## src/rtl/mmio_pkg.sv

```systemverilog
// Shared constants for the memory-mapped I/O block: register map, status bit layout, miss value.
package mmio_pkg;

    localparam logic [15:0] MMIO_KDATA = 16'hFFF0;
    localparam logic [15:0] MMIO_SDATA = 16'hFFF2;
    localparam logic [15:0] MMIO_KCTRL = 16'hFFF4;
    localparam logic [15:0] MMIO_SCTRL = 16'hFFF6;
    localparam logic [15:0] MMIO_HEX   = 16'hFFF8;
    localparam logic [15:0] MMIO_LEDR  = 16'hFFFA;
    localparam logic [15:0] MMIO_LEDG  = 16'hFFFC;
    localparam logic [15:0] MMIO_TCNT  = 16'hFFFE;
    localparam logic [15:0] MMIO_DEAD  = 16'hDEAD;

    localparam int unsigned RDY_BIT = 0;
    localparam int unsigned OVR_BIT = 1;

    typedef struct packed {
        logic ovr;
        logic rdy;
    } mmio_stat_t;

    // Priority: software clears, then RE clear, then a new accepted value sets (set wins).
    function automatic mmio_stat_t stat_next(input mmio_stat_t cur, input logic wr_clr,
                                             input logic [1:0] wbits, input logic rd_clr,
                                             input logic chg);
        mmio_stat_t nxt;
        nxt = cur;
        if (wr_clr) begin
            nxt.rdy = cur.rdy & wbits[RDY_BIT];
            nxt.ovr = cur.ovr & wbits[OVR_BIT];
        end
        if (rd_clr) nxt.rdy = 1'b0;
        if (chg) begin
            nxt.rdy = 1'b1;
            if (cur.rdy) nxt.ovr = 1'b1;
        end
        return nxt;
    endfunction

endpackage

```

## src/rtl/mmio_io_ctrl_if.sv

```systemverilog
// CPU data-memory side bus of the I/O block; master = CPU, slave = mmio_io_ctrl.
interface mmio_io_ctrl_if #(
    parameter int unsigned DBITS = 16
);
    logic [DBITS-1:0] ADDR;
    logic [DBITS-1:0] WDATA;
    logic             WE;
    logic             RE;
    logic [DBITS-1:0] DOUT;
    logic             SEL;

    modport master (output ADDR, output WDATA, output WE, output RE, input DOUT, input SEL);
    modport slave  (input ADDR, input WDATA, input WE, input RE, output DOUT, output SEL);
endinterface

```

## src/rtl/mmio_debounce.sv

```systemverilog
// Two-flop synchroniser plus stability counter; accepts a new value after CYC steady cycles
// and emits a one-cycle 'changed' pulse coincident with the load.
module mmio_debounce #(
    parameter int unsigned WIDTH = 4,
    parameter int unsigned CYC   = 4
) (
    input  logic             clk,
    input  logic             reset,
    input  logic [WIDTH-1:0] din,
    output logic [WIDTH-1:0] value,
    output logic             changed
);
    localparam int unsigned CW = (CYC > 2) ? $clog2(CYC) : 1;

    logic [WIDTH-1:0] s1, s2, s3;
    logic [CW-1:0]    cnt;
    logic             stable_new;
    logic             hit;

    // s3 is the synced value from the previous cycle; any change restarts the count.
    assign stable_new = (s2 != value) && (s2 == s3);
    assign hit        = stable_new && (cnt == CW'(CYC - 2));
    assign changed    = hit;

    always_ff @(posedge clk or posedge reset) begin
        if (reset) begin
            s1    <= '0;
            s2    <= '0;
            s3    <= '0;
            cnt   <= '0;
            value <= '0;
        end else begin
            s1 <= din;
            s2 <= s1;
            s3 <= s2;
            if (!stable_new || hit) cnt <= '0;
            else                    cnt <= cnt + 1'b1;
            if (hit) value <= s2;
        end
    end

endmodule

```

## src/rtl/mmio_io_ctrl.sv

```systemverilog
// Memory-mapped I/O for the 16-bit CPU: HEX/LEDR/LEDG outputs, debounced KEY/SW with status.
// Optional timer register at FFFE when MMIO_TIMER_EN is defined.
module mmio_io_ctrl
    import mmio_pkg::*;
#(
    parameter int unsigned DBITS        = 16,
    parameter int unsigned DEBOUNCE_CYC = 500000,
    parameter int unsigned TICK_CYC     = 50000
) (
    input  logic                clk,
    input  logic                reset,
    mmio_io_ctrl_if.slave       bus,
    input  logic [3:0]          KEY_IN,
    input  logic [9:0]          SW_IN,
    output logic [15:0]         HEX_OUT,
    output logic [9:0]          LEDR_OUT,
    output logic [7:0]          LEDG_OUT
);
    if (DEBOUNCE_CYC < 2 || TICK_CYC < 1 || DBITS < 16) begin : g_bad_cfg
        $error("mmio_io_ctrl: unsupported parameter combination");
    end

    logic [3:0] kdata;
    logic [9:0] sdata;
    logic       k_chg, s_chg;
    mmio_stat_t kstat, sstat;

    // Keys are inverted before synchronising, so a cleared synchroniser means "released".
    mmio_debounce #(.WIDTH(4), .CYC(DEBOUNCE_CYC)) u_key (
        .clk(clk), .reset(reset), .din(~KEY_IN), .value(kdata), .changed(k_chg)
    );
    mmio_debounce #(.WIDTH(10), .CYC(DEBOUNCE_CYC)) u_sw (
        .clk(clk), .reset(reset), .din(SW_IN), .value(sdata), .changed(s_chg)
    );

`ifdef MMIO_TIMER_EN
    localparam int unsigned PW = (TICK_CYC > 1) ? $clog2(TICK_CYC) : 1;
    logic [15:0]   tcnt;
    logic [PW-1:0] pre;

    always_ff @(posedge clk or posedge reset) begin
        if (reset) begin
            tcnt <= '0;
            pre  <= '0;
        end else if (bus.WE && bus.ADDR == DBITS'(MMIO_TCNT)) begin
            tcnt <= bus.WDATA[15:0];
            pre  <= '0;
        end else if (pre == PW'(TICK_CYC - 1)) begin
            tcnt <= tcnt + 1'b1;
            pre  <= '0;
        end else begin
            pre <= pre + 1'b1;
        end
    end
`endif

    always_comb begin
        bus.SEL  = 1'b1;
        bus.DOUT = '0;
        case (bus.ADDR)
            DBITS'(MMIO_KDATA): bus.DOUT = DBITS'(kdata);
            DBITS'(MMIO_SDATA): bus.DOUT = DBITS'(sdata);
            DBITS'(MMIO_KCTRL): bus.DOUT = DBITS'(kstat);
            DBITS'(MMIO_SCTRL): bus.DOUT = DBITS'(sstat);
            DBITS'(MMIO_HEX):   bus.DOUT = DBITS'(HEX_OUT);
            DBITS'(MMIO_LEDR):  bus.DOUT = DBITS'(LEDR_OUT);
            DBITS'(MMIO_LEDG):  bus.DOUT = DBITS'(LEDG_OUT);
`ifdef MMIO_TIMER_EN
            DBITS'(MMIO_TCNT):  bus.DOUT = DBITS'(tcnt);
`endif
            default: begin
                bus.SEL  = 1'b0;
                bus.DOUT = DBITS'(MMIO_DEAD);
            end
        endcase
    end

    always_ff @(posedge clk or posedge reset) begin
        if (reset) begin
            HEX_OUT  <= '0;
            LEDR_OUT <= '0;
            LEDG_OUT <= '0;
            kstat    <= '0;
            sstat    <= '0;
        end else begin
            if (bus.WE) begin
                case (bus.ADDR)
                    DBITS'(MMIO_HEX):  HEX_OUT  <= bus.WDATA[15:0];
                    DBITS'(MMIO_LEDR): LEDR_OUT <= bus.WDATA[9:0];
                    DBITS'(MMIO_LEDG): LEDG_OUT <= bus.WDATA[7:0];
                    default: ;
                endcase
            end
            kstat <= stat_next(kstat, bus.WE && bus.ADDR == DBITS'(MMIO_KCTRL), bus.WDATA[1:0],
                               bus.RE && bus.ADDR == DBITS'(MMIO_KDATA), k_chg);
            sstat <= stat_next(sstat, bus.WE && bus.ADDR == DBITS'(MMIO_SCTRL), bus.WDATA[1:0],
                               bus.RE && bus.ADDR == DBITS'(MMIO_SDATA), s_chg);
        end
    end

endmodule

```

## src/flat_wrapper.sv

```systemverilog
// flat-port wrapper written by rule: the top's interface ports become plain ports
module mmio_io_ctrl_flat import mmio_pkg::*;
#(
    parameter int unsigned DBITS        = 16,
    parameter int unsigned DEBOUNCE_CYC = 500000,
    parameter int unsigned TICK_CYC     = 50000
)
  (clk, reset, KEY_IN, SW_IN, HEX_OUT, LEDR_OUT, LEDG_OUT, bus_ADDR, bus_WDATA, bus_WE, bus_RE, bus_DOUT, bus_SEL);
  mmio_io_ctrl_if #(.DBITS(DBITS)) bus_i ();
  input  logic clk;
  input  logic reset;
  input  logic [3:0] KEY_IN;
  input  logic [9:0] SW_IN;
  output logic [15:0] HEX_OUT;
  output logic [9:0] LEDR_OUT;
  output logic [7:0] LEDG_OUT;
  input wire logic [$bits(bus_i.ADDR)-1:0] bus_ADDR;
  input wire logic [$bits(bus_i.WDATA)-1:0] bus_WDATA;
  input wire logic [$bits(bus_i.WE)-1:0] bus_WE;
  input wire logic [$bits(bus_i.RE)-1:0] bus_RE;
  output wire logic [$bits(bus_i.DOUT)-1:0] bus_DOUT;
  output wire logic [$bits(bus_i.SEL)-1:0] bus_SEL;
  assign bus_i.ADDR = bus_ADDR;
  assign bus_i.WDATA = bus_WDATA;
  assign bus_i.WE = bus_WE;
  assign bus_i.RE = bus_RE;
  assign bus_DOUT = bus_i.DOUT;
  assign bus_SEL = bus_i.SEL;
  mmio_io_ctrl #(.DBITS(DBITS), .DEBOUNCE_CYC(DEBOUNCE_CYC), .TICK_CYC(TICK_CYC)) u_core (.clk(clk), .reset(reset), .bus(bus_i), .KEY_IN(KEY_IN), .SW_IN(SW_IN), .HEX_OUT(HEX_OUT), .LEDR_OUT(LEDR_OUT), .LEDG_OUT(LEDG_OUT));
endmodule
```

## config.mk

```make
export PLATFORM = asap7
export DESIGN_NAME = mmio_io_ctrl_flat
export DESIGN_NICKNAME = d
export VERILOG_FILES = /design/src/rtl/mmio_pkg.sv /design/src/rtl/mmio_io_ctrl_if.sv /design/src/rtl/mmio_debounce.sv /design/src/rtl/mmio_io_ctrl.sv /design/src/flat_wrapper.sv
export SDC_FILE = /design/constraint.sdc
export NUM_CORES = 1
export LEC_CHECK = 0
export ABC_AREA = 1
export BUFFER_PORTS_ARGS = -buffer_cell BUFx2_ASAP7_75t_R
export CAP_MARGIN = 20
export CORE_UTILIZATION = 59
export CORNER = BC
export CTS_CLUSTER_SIZE = 10
export DETAILED_ROUTE_END_ITERATION = 16
export GPL_ROUTABILITY_DRIVEN = 0
export GPL_TIMING_DRIVEN = 0
export PLACE_DENSITY = 0.9
export SYNTH_ARGS = -nofsm -noshare
export SYNTH_HDL_FRONTEND = slang
export SYNTH_SLANG_ARGS = --single-unit
```

## constraint.sdc

```tcl
# times in ps, capacitances in fF
create_clock -name clk -period 395 [get_ports clk]
set_input_delay 59.25 -clock clk [delete_from_list [all_inputs] [get_ports clk]]
set_output_delay 59.25 -clock clk [all_outputs]
set_load 0.5 [all_outputs]
```

## Yosys cells after proc, flatten, opt, wreduce, memory -nomap -nowiden

Index checks and enable logic that the tools add are counted.

- Add/subtract/negate cells: 2
- Equal/unequal tests: 13
- Muxes and demuxes: 12
- Bitwise operators: 5
- Reductions and logical operators: 18

Operator list:

| operator | number |
|---|---|
| 16-bit equality test (second input constant) | 7 |
| 16-bit one-hot mux with 7 select lines | 1 |
| 19-bit by 1-bit adder with 19-bit output (second input constant) | 2 |
| 19-bit equality test (second input constant) | 2 |
| 19-bit two-way mux | 2 |
| 10-bit equality test | 1 |
| 10-bit inequality test | 1 |
| 1-bit logical AND | 8 |
| 2-bit two-way mux | 4 |
| 7-bit OR reduction | 1 |
| 2-bit AND reduction | 3 |
| 3-bit nonzero test | 2 |
| 1-bit two-way mux | 5 |
| 1-bit bitwise AND | 4 |
| 4-bit equality test | 1 |
| 4-bit inequality test | 1 |
| 4-bit inverter | 1 |
| 1-bit logical NOT | 2 |
| 1-bit logical OR | 2 |

- Register bits after elaboration: 132
- Input port bits: 50
- Logic and storage cells: 67

## Logic depth before layout (Yosys ltp)

Gate-level depths: netlist of run 1.

- Word-level depth: 5
- Mapped depth: 10
- Mapped depth without buffers: 9

## Cells and area by module

Synthesis of run 1 repeated with hierarchy kept, for this count alone.

- Cells, all modules: 793
- Area, all modules: 116.276 um2

Modules (own cells, without submodules):

| module | instances | cells an instance | area each (um2) | seq. area each (um2) |
|---|---|---|---|---|
| mmio_debounce (u_core.u_sw) | 1 | 267 | 45.956 | 22.366 |
| mmio_io_ctrl | 1 | 318 | 38.564 | 14.405 |
| mmio_debounce (u_core.u_key) | 1 | 208 | 31.755 | 13.268 |

## Worst setup path before layout of run 1

Ideal clock, no wire load.

- Path type: input to output
- Start point: input port bus_ADDR[14]
- End point: output port bus_DOUT[7]
- Arrival: 207.5 ps
- Slack: 128.3 ps
- Stages: 9
- Buffers on the path: 1
- Path through: NAND2x1 > NOR2x2 > INVx2 > NOR2x1 > AND2x2 > NOR2x1 > BUFx2 > NOR2x1 > NAND3x1

- Word-level cells in the longest chain between the ends: 2
- Elaborated cells between the ends (all ways): 8
- Classes of those cells: 7 x eq/ne; 1 x mux

RTL lines:

| item | RTL line | RTL |
|---|---|---|
| start, declared | flat_wrapper.sv:17 | `input wire logic [$bits(bus_i.ADDR)-1:0] bus_ADDR;` |
| 16-bit equality test | mmio_io_ctrl.sv:60 | `case (bus.ADDR)` |
| 16-bit one-hot mux with 7 select lines (*) | mmio_io_ctrl.sv:60 |  |
| end, declared | flat_wrapper.sv:21 | `output wire logic [$bits(bus_i.DOUT)-1:0] bus_DOUT;` |

Every way passes the cells marked *; elsewhere a longest branch is shown, timed or not.

## Worst setup path in the final report of run 1

- Start point: input port bus_ADDR[6]
- End point: output port bus_DOUT[7]

The elaborated chain is that of the path after synthesis.

==> metrics.md, run 1 <==
| Metric | Value |
|---|---|
| M3 wire length | 978 µm |
| Fmax | 3150 MHz |
| Die Width | 15.5 µm |
| Vias in the first global route | 6,503 |
| Post-route cell area | 130 µm² |
| Cell Area, Synth | 107 µm² |
| Dpl cell area | 123 µm² |
| Buffers on Ports | 100 |
| Clock sinks | 132 |
| Drt first pass iters | 4 |
| Hold Startpoint | SW_IN[2] |
| Fin. Hold Viols | 0 |
| Synth Register Bits | 132 |
| Fin Setup TNS | 0 ps |
| Final WL | 1.90 mm |
| CTS tree | done |
| Hold_ws | 7.36 ps |
| Tightest Pin Transition | 111 ps |
| Global-route wire length before repair | 3.11 mm |
| Via density | 6.21 |
| CTS Buf Count | 17 |
| Post-DRT Antenna Nets | 0 |
| R2r startpoint | u_core.u_sw.s2[9] |
| Pwr/cell area | 7330 nW/µm² |
| DPL Wire Length | 1.40 mm |
| Largest net degree at the start of global routing | 49 |
| GRT Overall Usage | 10.0% |
| Total Power | 0.949 mW |
| Area grow syn2layout | 21.2% |
| Antenna Cells | 0 |
| Worst-skew pair later-pin latency | 62 ps |
| VDD IR max | 0.00380 V |
| Vias | 6,892 |
| Drt drc | 0 |
| Clock Tree Root | BUFx4 |
| Die Footprint | 239 µm² |
| Synth async-reset ratio | 100% |
| R2R setup slack | 159 ps |
| Fin nets | 1,050 |
| Share of layout cells above drive strength 1 | 24.6% |
| Crit Path Category | input port to primary output |
| Crit path max fanout | 10 |
| Main flop type after synthesis | DFFASRHQNx1 |
| Initial Util | 60.4% |
| RSZ-0062 raised after global routing | no |
| # setup viols final | 0 |
| Critical path launch point type | input port |
| GRT overflow | 0 |
| WP data required | 336 ps |
| Slew margin rel. | 65.4% |
| Max H-tree Level | 4 |
| Register area share after synthesis | 46.8% |
| Io pins | 101 |
| Synthesized instance count | 734 |
| Core Region | 177 µm² |
| Reg clk slew, reported paths | 12 ps |
| Detailed Route Iter0 Violations | 200 |
| Setup repair bufs after CTS | 0 |
| Final Skew | 3.60 ps |
| HP Class | input port to flop |
| Die H | 15.5 µm |
| M4 Routed Length | 188 µm |
| Max Used Layer | M5 |
| Status | completed |
| Pins Over Slew Limit | 0 |
| Synth cell types | 31 |
| # Max-Cap Violations | 0 |
| Critical path capture point type | primary output |
| Longest Clk Path Bufs | 2 |
| Leakage | 65.6 nW |
| Fin crit share | 80.4% |
| Worst EP arrival | 258 ps |
| # rows | 49 |
| Ys Warns | 1 |
| Synth Area per Inst | 0.146 µm² |
| Post-layout min period | 318 ps |
| CP startpoint | bus_ADDR[6] |
| WL/cell | 1.71 µm |
| Wl on M2 | 649 µm |
-- metal layers --
layer / up-vias / global-route usage [%]
M3: 440 / 20.1
M6: 0 / 0
M7: - / 0
M2: 3737 / 22.8
M5: 0 / 3.68
M1: 2633 / -
M4: 82 / 2.59
-- area by class of cell --
cell class / instances / area [µm²]
Fill cell: 813 / 47.6
Clock buffer: 21 / 4.18
Buffer: 15 / 1.33
Tap cell: 98 / 2.86
Inverter: 149 / 6.68
Multi-Input combinational cell: 437 / 48.9
Timing Repair Buffer: 116 / 8.95
Tie cell: 132 / 5.77
Clock inverter: 10 / 0.875
Sequential cell: 132 / 50.0
-- kinds of logic (layout without fill, tap and decap cells) --
| group | Yosys count | after routing | synth area share, % |
|---|---|---|---|
| compound gates | 85 | 85 | 8.97 |
| xor+xnor | 42 | 42 | 6.30 |
| buf+inv | 164 | 311 | 7.46 |
| flops | 132 | 132 | 46.8 |
| other cells | 1 | 132 | 0.0409 |
| simple gates | 310 | 310 | 30.4 |
-- repair_timing --
| action | 4_1_cts | 5_1_grt |
|---|---|---|
| endpoints found under the hold margin | 14 | 0 |
| gates resized for setup | 0 | 0 |
| hold buffers | 14 | 0 |
| endpoints found under the setup margin | 0 | 0 |
-- cells in the final DEF, fill, tap and decap left out, types with 2 or more instances in the layout --
cell type	instances
INVx2	5
BUFx16f	2
BUFx2	123
TIEHIx1	132
XOR2x2	25
AO21x1	15
AOI22x1	4
INVx1	142
BUFx8	2
BUFx10	16
OR2x2	3
INVx4	4
BUFx6f	2
NAND2x1	104
INVx5	4
AND2x2	15
NOR2x1	86
XNOR2x2	17
AND4x1	6
NOR3x1	12
NAND3x1	45
BUFx12	2
BUFx3	3
NOR3x2	2
OR4x1	2
AOI21x1	8
OA21x2	4
DFFASRHQNx1	132
NAND2x2	10
NOR2x2	3
AND3x1	21
OAI21x1	52
INVx3	4
-- worst paths after layout --
path	endpoint	cells past startpoint
max	bus_DOUT[7]	11
min	u_core.u_sw.s1[2]	2
max reg2reg	u_core.u_sw.cnt[1]	8
min reg2reg	u_core.u_key.s2[0]	1
max in group asynchronous	u_core.LEDR_OUT[5]	4
min in group asynchronous	u_core.u_sw.cnt[7]	2
-- where the power goes --
part           switching, mW  internal, mW  total [mW]
Clock                  0.217         0.310       0.527
Sequential           0.00645         0.335       0.341
Combinational         0.0503        0.0307      0.0810
-- worst max-delay path: stages --
cell and delay, ps:
BUFx2 13, NAND2x2 10, NOR2x2 12, NAND2x2 21, NOR2x1 26, AND2x2 26
NOR2x1 13, BUFx2 30, NOR2x1 14, NAND3x1 14, BUFx2 15
-- cells in the mapped netlist (all sizes together), types with 14 or more instances --
cell	count	area (µm²)
NAND2	114	10.6
DFFASRHQN	132	50.0
AND2	15	1.31
NOR2	89	7.96
XOR2	25	4.01
AND3	21	1.84
BUF	15	1.33
XNOR2	17	2.73
AO21	15	1.31
INV	149	6.65
OAI21	52	6.07
NOR3	14	2.51
NAND3	45	7.22
-- per-stage QoR --
| stage | std cells | setup WS (ps) | util (%) |
|---|---|---|---|
| floorplan | 865 | 89.9 | - |
| global placement | 1063 | 15.3 | 69.3 |
| detailed placement | 1065 | 78.0 | 69.7 |
| CTS | 1110 | 77.5 | 73.1 |
| global route | 1110 | 70.4 | 73.1 |
| finish | 1110 | 77.3 | 73.1 |
-- flip-flops by register name, summed over array words and instances, names as in the netlist --
register and flops:
u_core.u_key.value 4, u_core.u_key.s2 4, u_core.sstat 2, u_core.u_key.s1 4
u_core.LEDG_OUT 8, u_core.LEDR_OUT 10, u_core.kstat 2, u_core.u_key.s3 4
u_core.u_sw.s1 10, u_core.HEX_OUT 16, u_core.u_sw.s2 10, u_core.u_key.cnt 19
u_core.u_sw.s3 10, u_core.u_sw.cnt 19, u_core.u_sw.value 10
Note: power is estimated with default switching activity, not from simulation.
==> inputs of run 2 (changes only) <==
--- a/config.mk
+++ b/config.mk
@@ -5,10 +5,10 @@
 export SDC_FILE = /design/constraint.sdc
 export NUM_CORES = 1
 export LEC_CHECK = 0
-export ABC_AREA = 1
+export ABC_AREA = 0
 export BUFFER_PORTS_ARGS = -buffer_cell BUFx2_ASAP7_75t_R
 export CAP_MARGIN = 20
-export CORE_UTILIZATION = 59
+export CORE_UTILIZATION = 58
 export CORNER = BC
 export CTS_CLUSTER_SIZE = 10
 export DETAILED_ROUTE_END_ITERATION = 16
==> constraint.sdc (replaced) <==
# times in ps, capacitances in fF
create_clock -name clk -period 300 [get_ports clk]
set_input_delay 45 -clock clk [delete_from_list [all_inputs] [get_ports clk]]
set_output_delay 45 -clock clk [all_outputs]
set_load 0.5 [all_outputs]
==> metrics.md, run 2 <==
| Metric | Value |
|---|---|
| Worst EP arrival | 245 ps |
| Leakage | 62.0 nW |
| GRT overflow | 0 |
| Fin crit share | 96.8% |
| GRT Overall Usage | 10.6% |
| HP Class | input port to flop |
| Yosys top cell area share | 55.0% |
| CTS Buf Count | 17 |
| Fin Setup TNS | 0 ps |
| Synth Area per Inst | 0.157 µm² |
| CTS tree | done |
| Most used cell along the critical path | BUFx2 |
| Ordered list of cells on the worst path | BUFx2, AND4x1, AND5x1, NAND2x1, BUFx2, OA222x2, OA21x2, NAND2x1, BUFx2 |
| Antenna Cells | 0 |
| Drt first pass iters | 4 |
| Vias | 6,505 |
| Clock sinks | 132 |
| Critical path capture point type | primary output |
| WL/cell | 1.81 µm |
| Area contributors post-synth | DFFASRHQNx1, NAND2x1, OA21x2 |
| Worst-skew pair later-pin latency | 62 ps |
| Main flop type after synthesis | DFFASRHQNx1 |
| # Max-Cap Violations | 0 |
| Max H-tree Level | 4 |
| Yosys top cell by area | DFFASRHQNx1 |
| Pwr/cell area | 11,100 nW/µm² |
| Area grow syn2layout | 27.2% |
| Initial Util | 58.8% |
| Synth cell types | 38 |
| Die Width | 14.5 µm |
| Drt drc | 0 |
| Fin nets | 927 |
| Worst path bufs/invs | 3 |
| VDD IR max | 0.00372 V |
| Critical path launch point type | input port |
| Io pins | 101 |
| Crit path max fanout | 10 |
| Detailed Route Iter0 Violations | 193 |
| Crit Path Category | input port to primary output |
| Maximum single-stage delay on the critical path | 48 ps |
| Resized cells post-CTS | 0 |
| Clock Tree Root | BUFx4 |
| Synthesized instance count | 580 |
| Count leader, synth | DFFASRHQNx1 |
| Slew margin rel. | 74.6% |
| CP top delay family | simple AND/OR/NAND/NOR gates |
| Final Skew | 4.30 ps |
| Synth Register Bits | 132 |
| Tightest Pin Transition | 81.2 ps |
| Reg clk slew, reported paths | 11 ps |
| Via density | 6.63 |
| Die Footprint | 211 µm² |
| Ys Warns | 1 |
| Pins Over Slew Limit | 0 |
| GR peak layer | M2 |
| Final WL | 1.78 mm |
| # rows | 46 |
| Fmax | 3440 MHz |
| Longest Clk Path Bufs | 2 |
| M2 GRT Util | 23.7% |
| Post-layout min period | 290 ps |
| Fin. Hold Viols | 0 |
| RSZ-0062 raised after global routing | no |
| Synth async-reset ratio | 100% |
| M3 GRT Util | 22.2% |
| Largest net degree at the start of global routing | 67 |
| Post-synth top cells | DFFASRHQNx1, INVx1, NAND2x1, OA21x2, AND3x1 |
| Most frequent cells in the layout | BUFx2, DFFASRHQNx1, TIEHIx1 |
| Die H | 14.5 µm |
| Global-route wire length before repair | 2.92 mm |
| DPL Wire Length | 1.29 mm |
| WP data required | 255 ps |
| Non-Filler Instances | 981 |
| DP Cell Count | 904 |
| Post-DRT Antenna Nets | 0 |
| Most common cell after layout, fill and taps aside | BUFx2 |
| # setup viols final | 0 |
| Slowest CP cell | AND5x1 |
| Top flop regs | u_core.u_key.cnt x19, u_core.u_sw.cnt x19, u_core.HEX_OUT x16 |
| Status | completed |
| GR Layer Usage M4 | 3.31% |
| Vias in the first global route | 6,217 |
| Cell Area, Synth | 91.1 µm² |
| Register area share after synthesis | 55.0% |
| Buffers on Ports | 99 |
| Share of layout cells above drive strength 1 | 34.8% |
| Core Region | 155 µm² |
## run 2: path summary, 6_finish.rpt
kind,slack (ps),from,endpoint,cells after the start
max,10,bus_ADDR[11],bus_DOUT[2],9
min,5,SW_IN[3],u_core.u_sw.s1[3],3
max reg2reg,23,u_core.u_key.cnt[1],u_core.u_key.cnt[18],6
min reg2reg,29,u_core.u_sw.s1[6],u_core.u_sw.s2[6],1
max in group asynchronous,229,reset,u_core.u_sw.s2[3],5
min in group asynchronous,9,reset,u_core.u_key.cnt[6],4
## run 2: final cells by class
cell class                      instances  area [µm²]
Tap cell                               92        2.68
Clock buffer                           21        4.24
Fill cell                             651        39.1
Buffer                                 19        1.46
Inverter                               92        4.05
Tie cell                              132        5.77
Timing Repair Buffer                  147        11.2
Clock inverter                         10       0.846
Sequential cell                       132        50.0
Multi-Input combinational cell        336        35.5
## run 2: cells by family after synthesis
| kind of cell | after synthesis | share of synthesized area, % |
|---|---|---|
| other | 1 | 0.0480 |
| xor gates and xnor gates | 24 | 4.24 |
| DFF | 132 | 55.0 |
| buffers and inverters | 111 | 6.02 |
| and+or+nand+nor | 203 | 20.6 |
| AOI/OAI and AO/OA | 109 | 14.2 |
## run 2: timing repair
| item | 4_1_cts | 5_1_grt |
|---|---|---|
| endpoints found under the setup margin | 0 | 0 |
| setup buffers | 0 | 0 |
| hold buffers | 42 | 4 |
| endpoints found under the hold margin | 38 | 12 |
## run 2: where the power goes
group / total (mW) / leakage (nW) / switching [mW] / internal (mW)
combinational: 0.0956 / 42.2 / 0.0536 / 0.0420
sequential: 0.489 / 15.1 / 0.00871 / 0.481
clock: 0.695 / 4.66 / 0.279 / 0.416
## run 2: per-layer routing
layer | up-vias | wire, µm
M7 | - | 0
M6 | 0 | 0
M5 | 0 | 54
M4 | 74 | 225
M3 | 495 | 929
M2 | 3539 | 570
M1 | 2397 | -
## run 2: worst register-to-register path, stage delays in order (launching register included)
cell	delay (ps)
DFFASRHQNx1	54
OR4x2	46
OR5x1	47
OR4x1	43
OR5x1	43
XNOR2x1	13
AND2x4	15
## run 2: per-stage QoR
| stage | power (mW) | util (%) | instance area, µm² | hold slack (ps) | worst slack [ps] |
|---|---|---|---|---|---|
| floorplan | 0.559 | - | 96.8 | 30.8 | 9.14 |
| global placement | 0.581 | 68.9 | 107 | 30.9 | -56.1 |
| detailed placement | 0.580 | 69.3 | 107 | 31.1 | 12.8 |
| CTS | 1.28 | 74.6 | 116 | 0.230 | 12.5 |
| global route | 1.31 | 74.7 | 116 | 1.83 | 6.99 |
| finish | 1.28 | 74.7 | 116 | 5.32 | 9.71 |
==> inputs of run 3 (changes only) <==
==> constraint.sdc (replaced) <==
# times in ps, capacitances in fF
create_clock -name clk -period 300 [get_ports clk]
set_input_delay 30 -clock clk [delete_from_list [all_inputs] [get_ports clk]]
set_output_delay 30 -clock clk [all_outputs]
set_load 0.5 [all_outputs]
==> metrics.md, run 3 (synthesized netlist as in run 2, its figures left out) <==
| Metric | Value |
|---|---|
| Clock Tree Root | BUFx4 |
| # setup viols final | 0 |
| Leakage | 63.6 nW |
| Worst reg-to-reg path cell count | 7 |
| Slowest CP cell | OR5x1 |
| Max H-tree Level | 4 |
| Worst-skew pair later-pin latency | 62 ps |
| Detailed Route Iter0 Violations | 205 |
| Fin nets | 964 |
| Pins Over Slew Limit | 0 |
| Area of the multi-input gates | 35.5 µm² |
| Die Footprint | 211 µm² |
| Final WL | 1.90 mm |
| Top flop regs | u_core.u_key.cnt x19, u_core.u_sw.cnt x19, u_core.HEX_OUT x16 |
| Vias | 6,832 |
| Tightest Pin Transition | 92.4 ps |
| Drt drc | 0 |
| Antenna Cells | 0 |
| Slew margin rel. | 71.1% |
| Fin. Hold Viols | 0 |
| Most frequent cells in the layout | BUFx2, DFFASRHQNx1, TIEHIx1 |
| Post-DRT Antenna Nets | 0 |
| Reg clk slew, reported paths | 12 ps |
| Reg area | 50.0 µm² |
| Share of layout cells above drive strength 1 | 37.4% |
| DPL Wire Length | 1.29 mm |
| Via density | 6.71 |
| Io pins | 101 |
| Maximum single-stage delay on the critical path | 46 ps |
| Vias in the first global route | 6,432 |
| Fillers | 608 |
| Hold Path Stages | 4 |
| Setup repair bufs after CTS | 0 |
| VDD IR max | 0.00345 V |
| Post-route cell area | 118 µm² |
| # Max-Cap Violations | 0 |
| Area grow syn2layout | 30.1% |
| Critical path capture point type | flop |
| Resized cells post-CTS | 0 |
| Crit path max fanout | 7 |
| WP data required | 346 ps |
| Non-Filler Instances | 1,018 |
| Worst EP arrival | 325 ps |
| Most common cell after layout, fill and taps aside | BUFx2 |
| Most used cell along the critical path | OR5x1 |
| Global-route wire length before repair | 3.06 mm |
| CTS Buf Count | 17 |
| Die Width | 14.5 µm |
| Final core occ | 76.5% |
| Pwr/cell area | 10,900 nW/µm² |
| Post-layout min period | 278 ps |
| Fin Setup TNS | 0 ps |
| CTS tree | done |
| Critical path launch point type | flop |
| Fin crit share | 92.7% |
| Core Region | 155 µm² |
| # rows | 46 |
| Dpl cell area | 107 µm² |
| Longest Clk Path Bufs | 2 |
| Initial Util | 58.8% |
| Clock sinks | 132 |
| Ordered list of cells on the worst path | BUFx6f, OR4x2, OR5x1, OR4x1, OR5x1, XNOR2x1, AND2x4 |
| Drt first pass iters | 4 |
| GRT Overall Usage | 11.3% |
| RSZ-0062 raised after global routing | no |
| DP Cell Count | 904 |
| WL/cell | 1.87 µm |
| Buffers on Ports | 99 |
| Total Power | 1.29 mW |
| Final Skew | 4.78 ps |
| Die H | 14.5 µm |
| Crit Path Category | flop to flop |
| GRT overflow | 0 |
| Largest net degree at the start of global routing | 67 |
| Fmax | 3600 MHz |
| HP Class | input port to flop |
| Status | completed |
-- run 3: cell count changes in the layout (fill, tap and decap cells not counted), sizes merged --
cell | before | now
BUF | 187 | 224
-- run 3: what timing repair did --
action | CTS | global route
endpoints found under the setup margin | 0 | 0
hold buffers | 77 | 6
endpoints found under the hold margin | 101 | 6
-- run 3: cell type report --
type / instances / share of cell area, %
Inverter: 92 / 3.42
Buffer: 19 / 1.23
Timing Repair Buffer: 184 / 11.7
Clock buffer: 21 / 3.58
Tap cell: 92 / 2.26
Sequential cell: 132 / 42.2
Clock inverter: 10 / 0.714
Tie cell: 132 / 4.87
Multi-Input combinational cell: 336 / 29.9
-- run 3: per-stage QoR --
step	hold WS (ps)	setup WS [ps]
6_report	3.22	21.9
2_1_floorplan	20.0	24.1
5_1_grt	0.339	19.6
4_1_cts	0.866	26.9
3_5_place_dp	31.1	30.8
3_3_place_gp	30.9	-41.1
-- run 3: per-layer routing --
| layer | vias up | GRT usage [%] | wire (µm) |
|---|---|---|---|
| M1 | 2472 | - | - |
| M2 | 3702 | 24.2 | 584 |
| M3 | 569 | 23.9 | 999 |
| M4 | 89 | 3.62 | 253 |
| M5 | 0 | 3.23 | 63 |
| M6 | 0 | 0 | 0 |
| M7 | - | 0 | 0 |
-- run 3: power breakdown --
| part | switching (mW) | internal, mW |
|---|---|---|
| combinational | 0.0570 | 0.0500 |
| sequential | 0.00884 | 0.481 |
| clock | 0.279 | 0.415 |
| total | 0.345 | 0.946 |
-- run 3: path summary, 6_finish.rpt --
path,from,endpoint,slack (ps)
hold / removal,SW_IN[5],u_core.u_sw.s1[5],3
max in group asynchronous,reset,u_core.u_key.cnt[3],249
min in group asynchronous,reset,u_core.u_key.cnt[6],11
setup reg to reg,u_core.u_key.cnt[0],u_core.u_key.cnt[18],22
hold reg to reg,u_core.u_sw.s1[2],u_core.u_sw.s2[2],29
setup / recovery,u_core.u_key.cnt[0],u_core.u_key.cnt[18],22
-- run 3: worst max-delay path, delay by kind of cell (launching register included) --
kind	cells	cell delay (ps)
xor gates and xnor gates	1	13
DFF	1	45
buffers and inverters	1	19
and+or+nand+nor	5	184
